[src/rtl/fp_pkg.sv]
// Shared fixed-point package: default format, saturation limits,
// ALU op encodings and the divider state encoding.
package fp_pkg;

    localparam int FP_N    = 32;
    localparam int FP_FRAC = FP_N / 2;

    // Saturation limits for the default word width.
    localparam logic [FP_N-1:0] FP_MAX = {1'b0, {(FP_N-1){1'b1}}};
    localparam logic [FP_N-1:0] FP_MIN = {1'b1, {(FP_N-1){1'b0}}};

    // Saturation limits for any width up to 64 bits; callers slice [n-1:0].
    function automatic logic [63:0] fp_max_of(input int n);
        return (64'd1 << (n - 1)) - 64'd1;
    endfunction

    function automatic logic [63:0] fp_min_of(input int n);
        return 64'd1 << (n - 1);
    endfunction

    typedef enum logic [1:0] {
        ALU_ADD = 2'd0,
        ALU_SUB = 2'd1,
        ALU_MUL = 2'd2,
        ALU_DIV = 2'd3
    } alu_op_t;

    typedef enum logic [1:0] {
        IDLE = 2'd0,
        CALC = 2'd1,
        FIX  = 2'd2,
        DONE = 2'd3
    } div_state_t;

endpackage

[src/rtl/fp_div_seq_if.sv]
// Operand/result handshake bundle for the sequential divider.
interface fp_div_seq_if #(parameter int N = 32);

    logic         in_valid;
    logic         in_ready;
    logic [N-1:0] a;
    logic [N-1:0] b;
    logic         out_valid;
    logic         out_ready;
    logic [N-1:0] result;
    logic         div_by_zero;
    logic         overflow;

    modport master (
        output in_valid, a, b, out_ready,
        input  in_ready, out_valid, result, div_by_zero, overflow
    );

    modport slave (
        input  in_valid, a, b, out_ready,
        output in_ready, out_valid, result, div_by_zero, overflow
    );

endinterface

[src/rtl/fp_div_step.sv]
// One combinational restoring-division step: shift in a dividend bit,
// trial-subtract the divisor, keep the difference if it did not go negative.
module fp_div_step #(
    parameter int N = 32
) (
    input  logic [N:0]   rem,
    input  logic [N-1:0] divisor,
    input  logic         dbit,
    output logic [N:0]   rem_next,
    output logic         qbit
);

    logic [N+1:0] shifted;
    logic [N+1:0] diff;

    // The remainder is always below the divisor, so one extra bit of
    // headroom on the shifted value is enough to avoid losing the MSB.
    always_comb begin
        shifted  = {rem, dbit};
        diff     = shifted - {2'b00, divisor};
        qbit     = (shifted >= {2'b00, divisor});
        rem_next = qbit ? diff[N:0] : shifted[N:0];
    end

endmodule

[src/rtl/fp_div_seq.sv]
// Sequential signed fixed-point divider: (a << FRAC) / b, one quotient
// bit per clock, truncating toward zero and saturating on overflow or b == 0.
module fp_div_seq
    import fp_pkg::*;
#(
    parameter int N    = FP_N,
    parameter int FRAC = FP_FRAC
) (
    input logic        clk,
    input logic        rst,
    fp_div_seq_if.slave bus
);

    localparam int STEPS = N + FRAC;
    localparam int CW    = $clog2(STEPS + 1);
    localparam logic [CW-1:0] LAST = CW'(STEPS - 1);
    localparam logic [63:0]  SAT_MAX_W = fp_max_of(N);
    localparam logic [63:0]  SAT_MIN_W = fp_min_of(N);
    localparam logic [N-1:0] SAT_MAX = SAT_MAX_W[N-1:0];
    localparam logic [N-1:0] SAT_MIN = SAT_MIN_W[N-1:0];

    div_state_t state, state_next;

    logic             sign;
    logic             b_zero;
    logic [N-1:0]     mag_b;
    logic [STEPS-1:0] dvd;
    logic [STEPS-1:0] quo;
    logic [N:0]       rem;
    logic [CW-1:0]    cnt;
    logic [N-1:0]     res_q;
    logic             dz_q;
    logic             ovf_q;

    logic             accept;
    logic [N-1:0]     mag_a_in;
    logic [N-1:0]     mag_b_in;
    logic [N:0]       rem_next;
    logic             qbit;
    logic [N-1:0]     fix_result;
    logic             fix_ovf;
    logic             q_hi;
    logic [N-1:0]     q_lo;

    assign accept   = bus.in_valid && bus.in_ready;
    // 0x8000... negates to itself, which is exactly its unsigned magnitude.
    assign mag_a_in = bus.a[N-1] ? (~bus.a + 1'b1) : bus.a;
    assign mag_b_in = bus.b[N-1] ? (~bus.b + 1'b1) : bus.b;

    assign bus.in_ready    = (state == IDLE) && !rst;
    assign bus.out_valid   = (state == DONE);
    assign bus.result      = res_q;
    assign bus.div_by_zero = dz_q;
    assign bus.overflow    = ovf_q;

    fp_div_step #(.N(N)) u_step (
        .rem      (rem),
        .divisor  (mag_b),
        .dbit     (dvd[STEPS-1]),
        .rem_next (rem_next),
        .qbit     (qbit)
    );

    // State register.
    always_ff @(posedge clk or posedge rst) begin
        if (rst) state <= IDLE;
        else     state <= state_next;
    end

    // Next-state: zero divisor skips the iteration and goes straight to FIX.
    always_comb begin
        state_next = state;
        case (state)
            IDLE: if (accept) state_next = (bus.b == '0) ? FIX : CALC;
            CALC: if (cnt == LAST) state_next = FIX;
            FIX:  state_next = DONE;
            DONE: if (bus.out_ready) state_next = IDLE;
            default: state_next = IDLE;
        endcase
    end

    // Sign application and saturation of the STEPS-bit unsigned quotient.
    always_comb begin
        q_hi       = |quo[STEPS-1:N];
        q_lo       = quo[N-1:0];
        fix_result = q_lo;
        fix_ovf    = 1'b0;
        if (b_zero) begin
            fix_result = sign ? SAT_MIN : SAT_MAX;
        end else if (!sign) begin
            if (q_hi || q_lo[N-1]) begin
                fix_result = SAT_MAX;
                fix_ovf    = 1'b1;
            end
        end else begin
            if (q_hi || (q_lo[N-1] && |q_lo[N-2:0])) begin
                fix_result = SAT_MIN;
                fix_ovf    = 1'b1;
            end else begin
                fix_result = ~q_lo + 1'b1;
            end
        end
    end

    // Operand capture, restoring iteration and result load.
    always_ff @(posedge clk or posedge rst) begin
        if (rst) begin
            sign   <= 1'b0;
            b_zero <= 1'b0;
            mag_b  <= '0;
            dvd    <= '0;
            quo    <= '0;
            rem    <= '0;
            cnt    <= '0;
            res_q  <= '0;
            dz_q   <= 1'b0;
            ovf_q  <= 1'b0;
        end else begin
            case (state)
                IDLE: if (accept) begin
                    // With b == 0 the sign reduces to a's sign, which picks the rail.
                    sign   <= bus.a[N-1] ^ bus.b[N-1];
                    b_zero <= (bus.b == '0);
                    mag_b  <= mag_b_in;
                    dvd    <= {mag_a_in, {FRAC{1'b0}}};
                    quo    <= '0;
                    rem    <= '0;
                    cnt    <= '0;
                end
                CALC: begin
                    rem <= rem_next;
                    quo <= {quo[STEPS-2:0], qbit};
                    dvd <= dvd << 1;
                    cnt <= cnt + 1'b1;
                end
                FIX: begin
                    res_q <= fix_result;
                    dz_q  <= b_zero;
                    ovf_q <= fix_ovf;
                end
                default: ;
            endcase
        end
    end

endmodule

[src/flat_wrapper.sv]
// flat-port wrapper written by rule: the top's interface ports become plain ports
module fp_div_seq_flat import fp_pkg::*;
#(
    parameter int N    = FP_N,
    parameter int FRAC = FP_FRAC
)
  (clk, rst, bus_in_valid, bus_a, bus_b, bus_out_ready, bus_in_ready, bus_out_valid, bus_result, bus_div_by_zero, bus_overflow);
  fp_div_seq_if #(.N(N)) bus_i ();
  input logic clk;
  input logic rst;
  input wire logic [$bits(bus_i.in_valid)-1:0] bus_in_valid;
  input wire logic [$bits(bus_i.a)-1:0] bus_a;
  input wire logic [$bits(bus_i.b)-1:0] bus_b;
  input wire logic [$bits(bus_i.out_ready)-1:0] bus_out_ready;
  output wire logic [$bits(bus_i.in_ready)-1:0] bus_in_ready;
  output wire logic [$bits(bus_i.out_valid)-1:0] bus_out_valid;
  output wire logic [$bits(bus_i.result)-1:0] bus_result;
  output wire logic [$bits(bus_i.div_by_zero)-1:0] bus_div_by_zero;
  output wire logic [$bits(bus_i.overflow)-1:0] bus_overflow;
  assign bus_i.in_valid = bus_in_valid;
  assign bus_i.a = bus_a;
  assign bus_i.b = bus_b;
  assign bus_i.out_ready = bus_out_ready;
  assign bus_in_ready = bus_i.in_ready;
  assign bus_out_valid = bus_i.out_valid;
  assign bus_result = bus_i.result;
  assign bus_div_by_zero = bus_i.div_by_zero;
  assign bus_overflow = bus_i.overflow;
  fp_div_seq #(.N(N), .FRAC(FRAC)) u_core (.clk(clk), .rst(rst), .bus(bus_i));
endmodule
[config.mk]
export PLATFORM = asap7
export DESIGN_NAME = fp_div_seq_flat
export DESIGN_NICKNAME = d
export VERILOG_FILES = /design/src/rtl/fp_pkg.sv /design/src/rtl/fp_div_seq_if.sv /design/src/rtl/fp_div_step.sv /design/src/rtl/fp_div_seq.sv /design/src/flat_wrapper.sv
export SDC_FILE = /design/constraint.sdc
export NUM_CORES = 1
export LEC_CHECK = 0
export BUFFER_PORTS_ARGS = -buffer_cell BUFx2_ASAP7_75t_R
export CORE_UTILIZATION = 39
export CORNER = BC
export CTS_BUF_LIST = BUFx16f_ASAP7_75t_R
export CTS_CLUSTER_DIAMETER = 15
export DETAILED_ROUTE_END_ITERATION = 8
export PLACE_DENSITY = 0.56
export SYNTH_ARGS = -nofsm -noshare
export SYNTH_HDL_FRONTEND = slang
export SYNTH_SLANG_ARGS = --single-unit
[constraint.sdc]
# times in ps, capacitances in fF
create_clock -name clk -period 770 [get_ports clk]
set_clock_uncertainty 15 [all_clocks]
set_input_delay 0 -clock clk [delete_from_list [all_inputs] [get_ports clk]]
set_output_delay 0 -clock clk [all_outputs]
set_load 0.5 [all_outputs]
==> metrics.csv, run 1 <==
metric;value;unit
dieArea;602.8;um^2
peakVddDrop;4521;uV
coreArea;504.6;um^2
routed_wl;4713;um
whs_endpoint;u_core.mag_b[31]$_DFFE_PP0P_;
yosys_register_bits;189;
post-route-util;47.25;%
wl_per_cell;2.279;um
max_clock_freq;2157;MHz
synth_flop_cell;DFFASRHQNx1;
cpPeakStageDelay;93;ps
hold_path_depth;5;
grt_use_m2;23.25;%
crit_path_end_kind;flop;
area_growth;20.19;%
synth_area_leaders;DFFASRHQNx1 36%, XNOR2x2 6.8%, OA21x2 5.6%, BUFx2 3.7%, AND2x2 3.7%;
h-tree-depth;4;
seqPwrFrac;25.0;%
netSwitchingFraction;42.84;%
clk_path_buf_depth;2;
ioPinCount;104;
yosys.area.top_type_share;36.12;%
cts_tree;built;
synth_top_area_cell;DFFASRHQNx1;
worstMarginPinSlew;293.0;ps
dr.pass1.iters;4;
relSlewSlack;8.426;%
timing.final.hold_violations;0;
drt_iter0_markers;322;
m3_length;2309;um
synthCells;1418;
crit-reg2reg-capture;u_core.dvd[28]$_DFFE_PP0P_;
avgSynthCellArea;0.1399;um^2
grt_pass1_wl;7462;um
drive_above_1_share;43.32;%
power.internal;1.929;mW
reg2reg_depth;7;
antennaDiodeCount;0;
grt_use_total;9.551;%
place_congestion;0.5762;
drc;0;
ys_warn_count;1;
combPwrFrac;63.8;%
grt_pass1_vias;14210;
wl_m4;361;um
worst-path-buf-inv;3;
p_switching;1.446;mW
hp-class;input pin to flop;
r2r_setup_slack;306;ps
postCtsResizedCells;0;
fin_nets;1958;
clock_power_share;11.2;%
crit_chain;AND3x1 -> AND2x2 -> OA21x2 -> BUFx3 -> OA222x2 -> BUFx2 -> INVx1;
tns;0;ps
fin_crit_sh;60.22;%
port_buffers;103;
globalRoutem4Util;2.721;%
cp_max_fo;42;
syn_area;198.4;um^2
crit_path_top_delay_cell;DFFASRHQNx1;
ys_types;38;
setup-violations-final;0;
critPathLaunchType;flop;
path_class;flop to flop;
cp.required;800;ps
drv_slew;0;
die_w;24.55;um
die_h;24.55;um
grt_max_degree;129;
crit_family;compound AO/OA/AOI/OAI gates;
vias;15540;
rsz0062_at_grt;false;
wirelength_m2;1971;um
start_util;39.31;%
ys_async_sr_fraction;100.0;%
arrival;494;ps
r2r-start;u_core.state[1]$_DFFE_PP0P_;
maxCapViolCount;0;
postRouteAntennaNets;0;
power;3.376;mW
ys_seq_area_share;36.12;%
path_clk_slew;11;ps
pwr_density_cell;14160;mW/mm^2
cts_sinks;189;
cts_buffers;17;
leakage;127.5;nW
fp-row-count;83;
outcome;finished, final reports clean;
overflow;0;
place_hpwl;3191;um
m3_usage;18.96;%
routed_via_density;7.512;
hold_start;bus_b[22];
fin_crit;463.7;ps
grt.busiest_layer;M2;
insertion_delay;55;ps
cts_root_buf;BUFx16f;
placed cells by master (no fill, tap or decap), types with 10 or more instances in the layout:
| cell | Yosys | final |
|---|---|---|
| AO22x1 | 12 | 12 |
| AND3x1 | 51 | 51 |
| OA211x2 | 28 | 28 |
| OR4x1 | 15 | 15 |
| BUFx16f | 0 | 18 |
| OA31x2 | 10 | 10 |
| AO221x1 | 14 | 14 |
| NAND2x1 | 62 | 60 |
| OAI21x1 | 59 | 59 |
| OAI22x1 | 49 | 49 |
| OR2x2 | 23 | 23 |
| AO21x1 | 81 | 81 |
| XNOR2x2 | 84 | 84 |
| OR3x1 | 65 | 65 |
| MAJx2 | 21 | 21 |
| XOR2x2 | 22 | 22 |
| BUFx2 | 101 | 362 |
| AND2x2 | 83 | 83 |
| OA222x2 | 23 | 23 |
| DFFASRHQNx1 | 189 | 189 |
| INVx1 | 153 | 154 |
| AND4x1 | 19 | 19 |
| TIEHIx1 | 1 | 189 |
| OA21x2 | 109 | 109 |
| OA22x2 | 11 | 11 |
| AO32x1 | 47 | 47 |
| AOI21x1 | 26 | 26 |
metal layers:
| metal | share of wire (%) | vias up |
|---|---|---|
| M2 | 42 | 8871 |
| M3 | 49 | 751 |
| M1 | - | 5837 |
| M5 | 1.5 | 0 |
| M4 | 7.7 | 76 |
| M7 | 0 | - |
| M6 | 0 | 0 |
cell families (layout without fill, tap and decap cells):
logic type      after synthesis  after routing  synth area share, %
flops                       189            189                36.12
xor+xnor                    106            106                8.570
fa+ha+maj                    22             22                1.492
compound gates              490            490                30.03
other cells                   1            189              0.02205
simple gates                354            354                16.60
buf+inv                     256            552                7.174
synthesized netlist by cell type, types with 49 or more instances:
master,n
OAI22x1,49
AO21x1,81
AND2x2,83
OR3x1,65
NAND2x1,62
OA21x2,109
INVx1,153
BUFx2,101
XNOR2x2,84
AND3x1,51
OAI21x1,59
DFFASRHQNx1,189
flip-flops by register name, indices dropped and copies added, names as in the netlist:
register / cells
u_core.quo: 48
u_core.rem: 33
u_core.bus.result: 32
u_core.dvd: 32
u_core.mag_b: 32
u_core.cnt: 6
u_core.state: 2
u_core.b_zero: 1
u_core.bus.div_by_zero: 1
u_core.bus.overflow: 1
u_core.sign: 1
power groups by stage:
stage / clock network, mW / registers [mW] / logic (mW)
2_1_floorplan: 0 / 0.752 / 1.94
3_3_place_gp: 0 / 0.848 / 2.06
3_5_place_dp: 0 / 0.848 / 2.07
4_1_cts: 0.384 / 0.843 / 2.15
5_1_grt: 0.397 / 0.859 / 2.25
6_report: 0.378 / 0.844 / 2.15
layout make-up:
cell class,instances,area [um^2]
multi-input combinational,972,112.6
clock buffer,17,5.453
tie,189,8.267
fill,2645,266.2
inverter,153,6.721
tap,166,4.841
clock inverter,15,1.808
sequential,189,71.65
timing repair buffer,367,27.12
worst register-to-register path, stage by stage (launching register included):
cell	delay, ps
DFFASRHQNx1	93
AND3x1	60
AND2x2	66
OA21x2	91
BUFx3	70
OA222x2	45
BUFx2	14
INVx1	5
how the worst max path moves through the flow:
stage,from,end,slack [ps],depth (start not counted)
4_1_cts,u_core.state[1]$_DFFE_PP0P_,u_core.dvd[28]$_DFFE_PP0P_,305,7
6_report,u_core.state[1]$_DFFE_PP0P_,u_core.dvd[28]$_DFFE_PP0P_,306,7
3_3_place_gp,u_core.state[1]$_DFFE_PP0P_,u_core.rem[27]$_DFFE_PP0P_,327,5
2_1_floorplan,rst,u_core.dvd[47]$_DFFE_PP0P_,165,8
3_5_place_dp,u_core.state[1]$_DFFE_PP0P_,u_core.dvd[23]$_DFFE_PP0P_,320,6
5_1_grt,u_core.state[1]$_DFFE_PP0P_,u_core.dvd[24]$_DFFE_PP0P_,288,7
per-stage QoR:
step                instances  area [um^2]  worst slack (ps)  hold slack, ps
finish                   2068        238.4             306.3           3.497
global route             2068        238.4             288.3           3.390
CTS                      2067        238.1             305.1          0.3042
detailed placement       1776        211.9             320.2          -10.30
global placement         1776        211.9             327.3          -10.02
floorplan                1606        206.6             164.7          -19.81
repair_timing:
item,in CTS,in global routing
endpoints found under the setup margin,0,0
hold buffers,259,0
endpoints found under the hold margin,128,0
setup buffers,0,0
Power figures use the tool's default switching activity.
==> inputs of run 2 (changes only) <==
Settings changed: ABC_AREA from default to 1, PLACE_DENSITY 0.56 to 0.55.
Clock period 770 ps to 437 ps, I/O delays scaled along.
==> metrics.csv, run 2 <==
metric;value;unit;change
fp-row-count;86;;+3.6%
pre_cts_ws;106.5;ps;-213.7 ps
arrival;359;ps;-135 ps
cp.required;453;ps;-347 ps
leakage;141.0;nW;+11%
max_clock_freq;2914;MHz;+35%
synth_top_area_cell;DFFASRHQNx1;;
avgSynthCellArea;0.1265;um^2;-9.6%
regMostFlops;u_core.quo;;
largest_reg_flops;48;;unchanged
antennaDiodeCount;0;;unchanged
coreArea;542.9;um^2;+7.6%
mostFrequentLayoutCells;416 x BUFx2, 266 x INVx1, 189 x DFFASRHQNx1, 189 x TIEHIx1, 170 x NOR2x1;;
maxCapViolCount;0;;unchanged
grt_max_degree;91;;-29%
dieArea;646.2;um^2;+7.2%
cts_root_buf;BUFx16f;;
drt_iter0_markers;306;;-5.0%
tns;0;ps;unchanged
setup-violations-final;0;;unchanged
peakVddDrop;7724;uV;+71%
placed_cells;2098;;+18%
fin_crit;343.2;ps;-120.5 ps
nFillCells;2938;;+11%
synth_fa_ha_area_share;0.4635;%;-1.0 points
ys_async_sr_fraction;100.0;%;unchanged
postRouteAntennaNets;0;;unchanged
h-tree-depth;4;;unchanged
synthXorXnorAreaFrac;9.072;%;+0.50 points
crit_start;u_core.rem[16]$_DFFE_PP0P_;;
vias;16420;;+5.7%
fin_nets;2327;;+19%
fin_crit_sh;78.54;%;+18 points
multi_input_area;125.0;um^2;+11%
rsz0062_at_grt;false;;
routed_wl;4876;um;+3.5%
clk_path_buf_depth;2;;unchanged
worstMarginPinSlew;280.2;ps;-12.82 ps
place_hpwl;3462;um;+8.5%
grt_pass1_wl;7805;um;+4.6%
hp-class;input pin to asynchronous set/reset pin;;
wirelength_m2;2050;um;+4.0%
layout_setup_ws;93.78;ps;-212.5 ps
synth_flop_cell;DFFASRHQNx1;;
synth_compound_area_share;26.29;%;-3.7 points
die_w;25.42;um;+3.5%
place_congestion;0.5751;;-0.19%
yosys.area.top_type_share;33.49;%;-2.6 points
cts_setup_buffers;0;;unchanged
critPathLaunchType;flop;;
seq_area;71.65;um^2;unchanged
dr.pass1.iters;4;;unchanged
drc;0;;unchanged
ys_types;36;;-5.3%
wl_per_cell;1.996;um;-12%
drv_slew;0;;unchanged
ys_seq_area_share;33.49;%;-2.6 points
grt_pass1_vias;15350;;+8.0%
path_class;flop to flop;;
r2r-start;u_core.rem[16]$_DFFE_PP0P_;;
ioPinCount;104;;unchanged
port_buffers;103;;unchanged
layout_commonest_cell;BUFx2;;
synth_area_leaders;DFFASRHQNx1 33%, OAI21x1 7.1%, NOR2x1 7.0%, XOR2x2 6.4%, NAND2x1 6.0%;;
synth_comb_area_leader;compound AO/OA/AOI/OAI gates;;
timing.final.hold_violations;10;;+10
cp_max_fo;28;;-33%
die_h;25.42;um;+3.5%
stdcell_count;2443;;+18%
hold_ws;-3.599;ps;-7.096 ps
ys_warn_count;1;;unchanged
insertion_delay;57;ps;+2 ps
relSlewSlack;12.43;%;+4.0 points
area_growth;22.21;%;
cts_buffers;17;;unchanged
yosys_register_bits;189;;unchanged
synth-simple-area-share;22.59;%;+6.0 points
outcome;complete, but fails checks;;
drive_above_1_share;33.69;%;-9.6 points
synth_most_common_cell;INVx1;;
syn_area;213.9;um^2;+7.8%
wl_m4;288;um;-20%
pwr_density_cell;22620;mW/mm^2;+60%
violations;hold timing;;
synth_common_cells;269 x INVx1, 189 x DFFASRHQNx1, 170 x NOR2x1, 147 x NAND2x1, 139 x AO21x1;;
top_regs;u_core.quo: 48 flops, u_core.rem: 33 flops;;
start_util;39.40;%;+0.092 points
path_clk_slew;11;ps;about the same
overflow;0;;unchanged
routed_via_density;6.721;;-11%
cts_sinks;189;;unchanged
synthCells;1691;;+19%
crit_path_end_kind;flop;;
m3_length;2450;um;+6.1%
cts_tree;built;;
grt_use_total;9.399;%;-0.15 points
[run 2: cell types whose count changed in the layout (fill, tap and decap cells not counted), moves of 23 or more]
cell	previous run	this run
AO21x1	81	139
AOI21x1	26	94
BUFx2	362	416
INVx1	154	266
NAND2x1	60	147
NOR2x1	7	170
OA211x2	28	1
OA21x2	109	68
OA222x2	23	0
OAI21x1	59	131
OAI22x1	49	25
OR3x1	65	1
XNOR2x2	84	36
XOR2x2	22	85
[run 2: logic make-up after synthesis]
| kind of cell | after synthesis |
|---|---|
| AOI/OAI and AO/OA | 518 |
| xor gates and xnor gates | 121 |
| DFF | 189 |
| other | 1 |
| and+or+nand+nor | 514 |
| buffers and inverters | 341 |
| adders and majority gates | 7 |
[run 2: what timing repair did]
| item | 4_1_cts | 5_1_grt |
|---|---|---|
| resized for setup | 0 | 0 |
| hold endpoints to repair | 114 | 0 |
| hold buffers | 313 | 0 |
[run 2: cell type report]
type                            count  area share (%)
Sequential cell                   189           27.41
Clock inverter                     15          0.8421
Inverter                          270           4.562
Multi-Input combinational cell   1160           47.81
Tap cell                          172           1.918
Timing Repair Buffer              431           12.21
Tie cell                          189           3.162
Clock buffer                       17           2.086
[run 2: per-layer routing]
| layer | track usage (%) | up-vias | part of all wire, % |
|---|---|---|---|
| M1 | - | 6478 | - |
| M2 | 22.44 | 9214 | 42 |
| M3 | 19.40 | 650 | 50 |
| M4 | 1.886 | 78 | 5.9 |
| M5 | 1.965 | 0 | 1.8 |
| M6 | 0 | 0 | 0 |
| M7 | 0 | - | 0 |
[run 2: metrics by stage]
| stage | hold slack [ps] | power, mW | area [um^2] | utilization (%) |
|---|---|---|---|---|
| 5_1_grt | 2.491 | 6.168 | 261.4 | 48.15 |
| 3_3_place_gp | 3.299 | 5.055 | 231.0 | 42.54 |
| 6_report | -3.599 | 5.915 | 261.4 | 48.15 |
| 4_1_cts | 0.05461 | 5.941 | 261.4 | 48.15 |
| 2_1_floorplan | -12.25 | 4.639 | 222.2 | - |
| 3_5_place_dp | 1.604 | 5.066 | 231.0 | 42.54 |
[run 2: path summary, 6_finish.rpt]
kind	endpoint	slack [ps]	cells after the start
worst min-delay path	u_core.quo[3]$_DFFE_PP0P_	-4	6
worst min register to register	u_core.bus.overflow$_DFFE_PP0P_	23	1
worst max register to register	u_core.rem[25]$_DFFE_PP0P_	94	10
max in group asynchronous	u_core.rem[18]$_DFFE_PP0P_	314	6
worst max-delay path	u_core.rem[25]$_DFFE_PP0P_	94	10
min in group clk	u_core.mag_b[28]$_DFFE_PP0P_	4	6
[run 2: where the power goes]
part | total (mW) | internal (mW) | switching (mW)
registers | 1.16 | 0.918 | 0.242
logic | 4.08 | 1.85 | 2.22
clock network | 0.679 | 0.379 | 0.300
[run 2: critical path, cell delays in order, from the launching register on]
cell and delay, ps:
DFFASRHQNx1 52, XNOR2x2 27, INVx1 16, NOR2x1 20, NAND2x1 16, OR4x1 31
NOR3x1 17, NOR2x2 45, BUFx3 40, AO21x1 23, OAI21x1 9
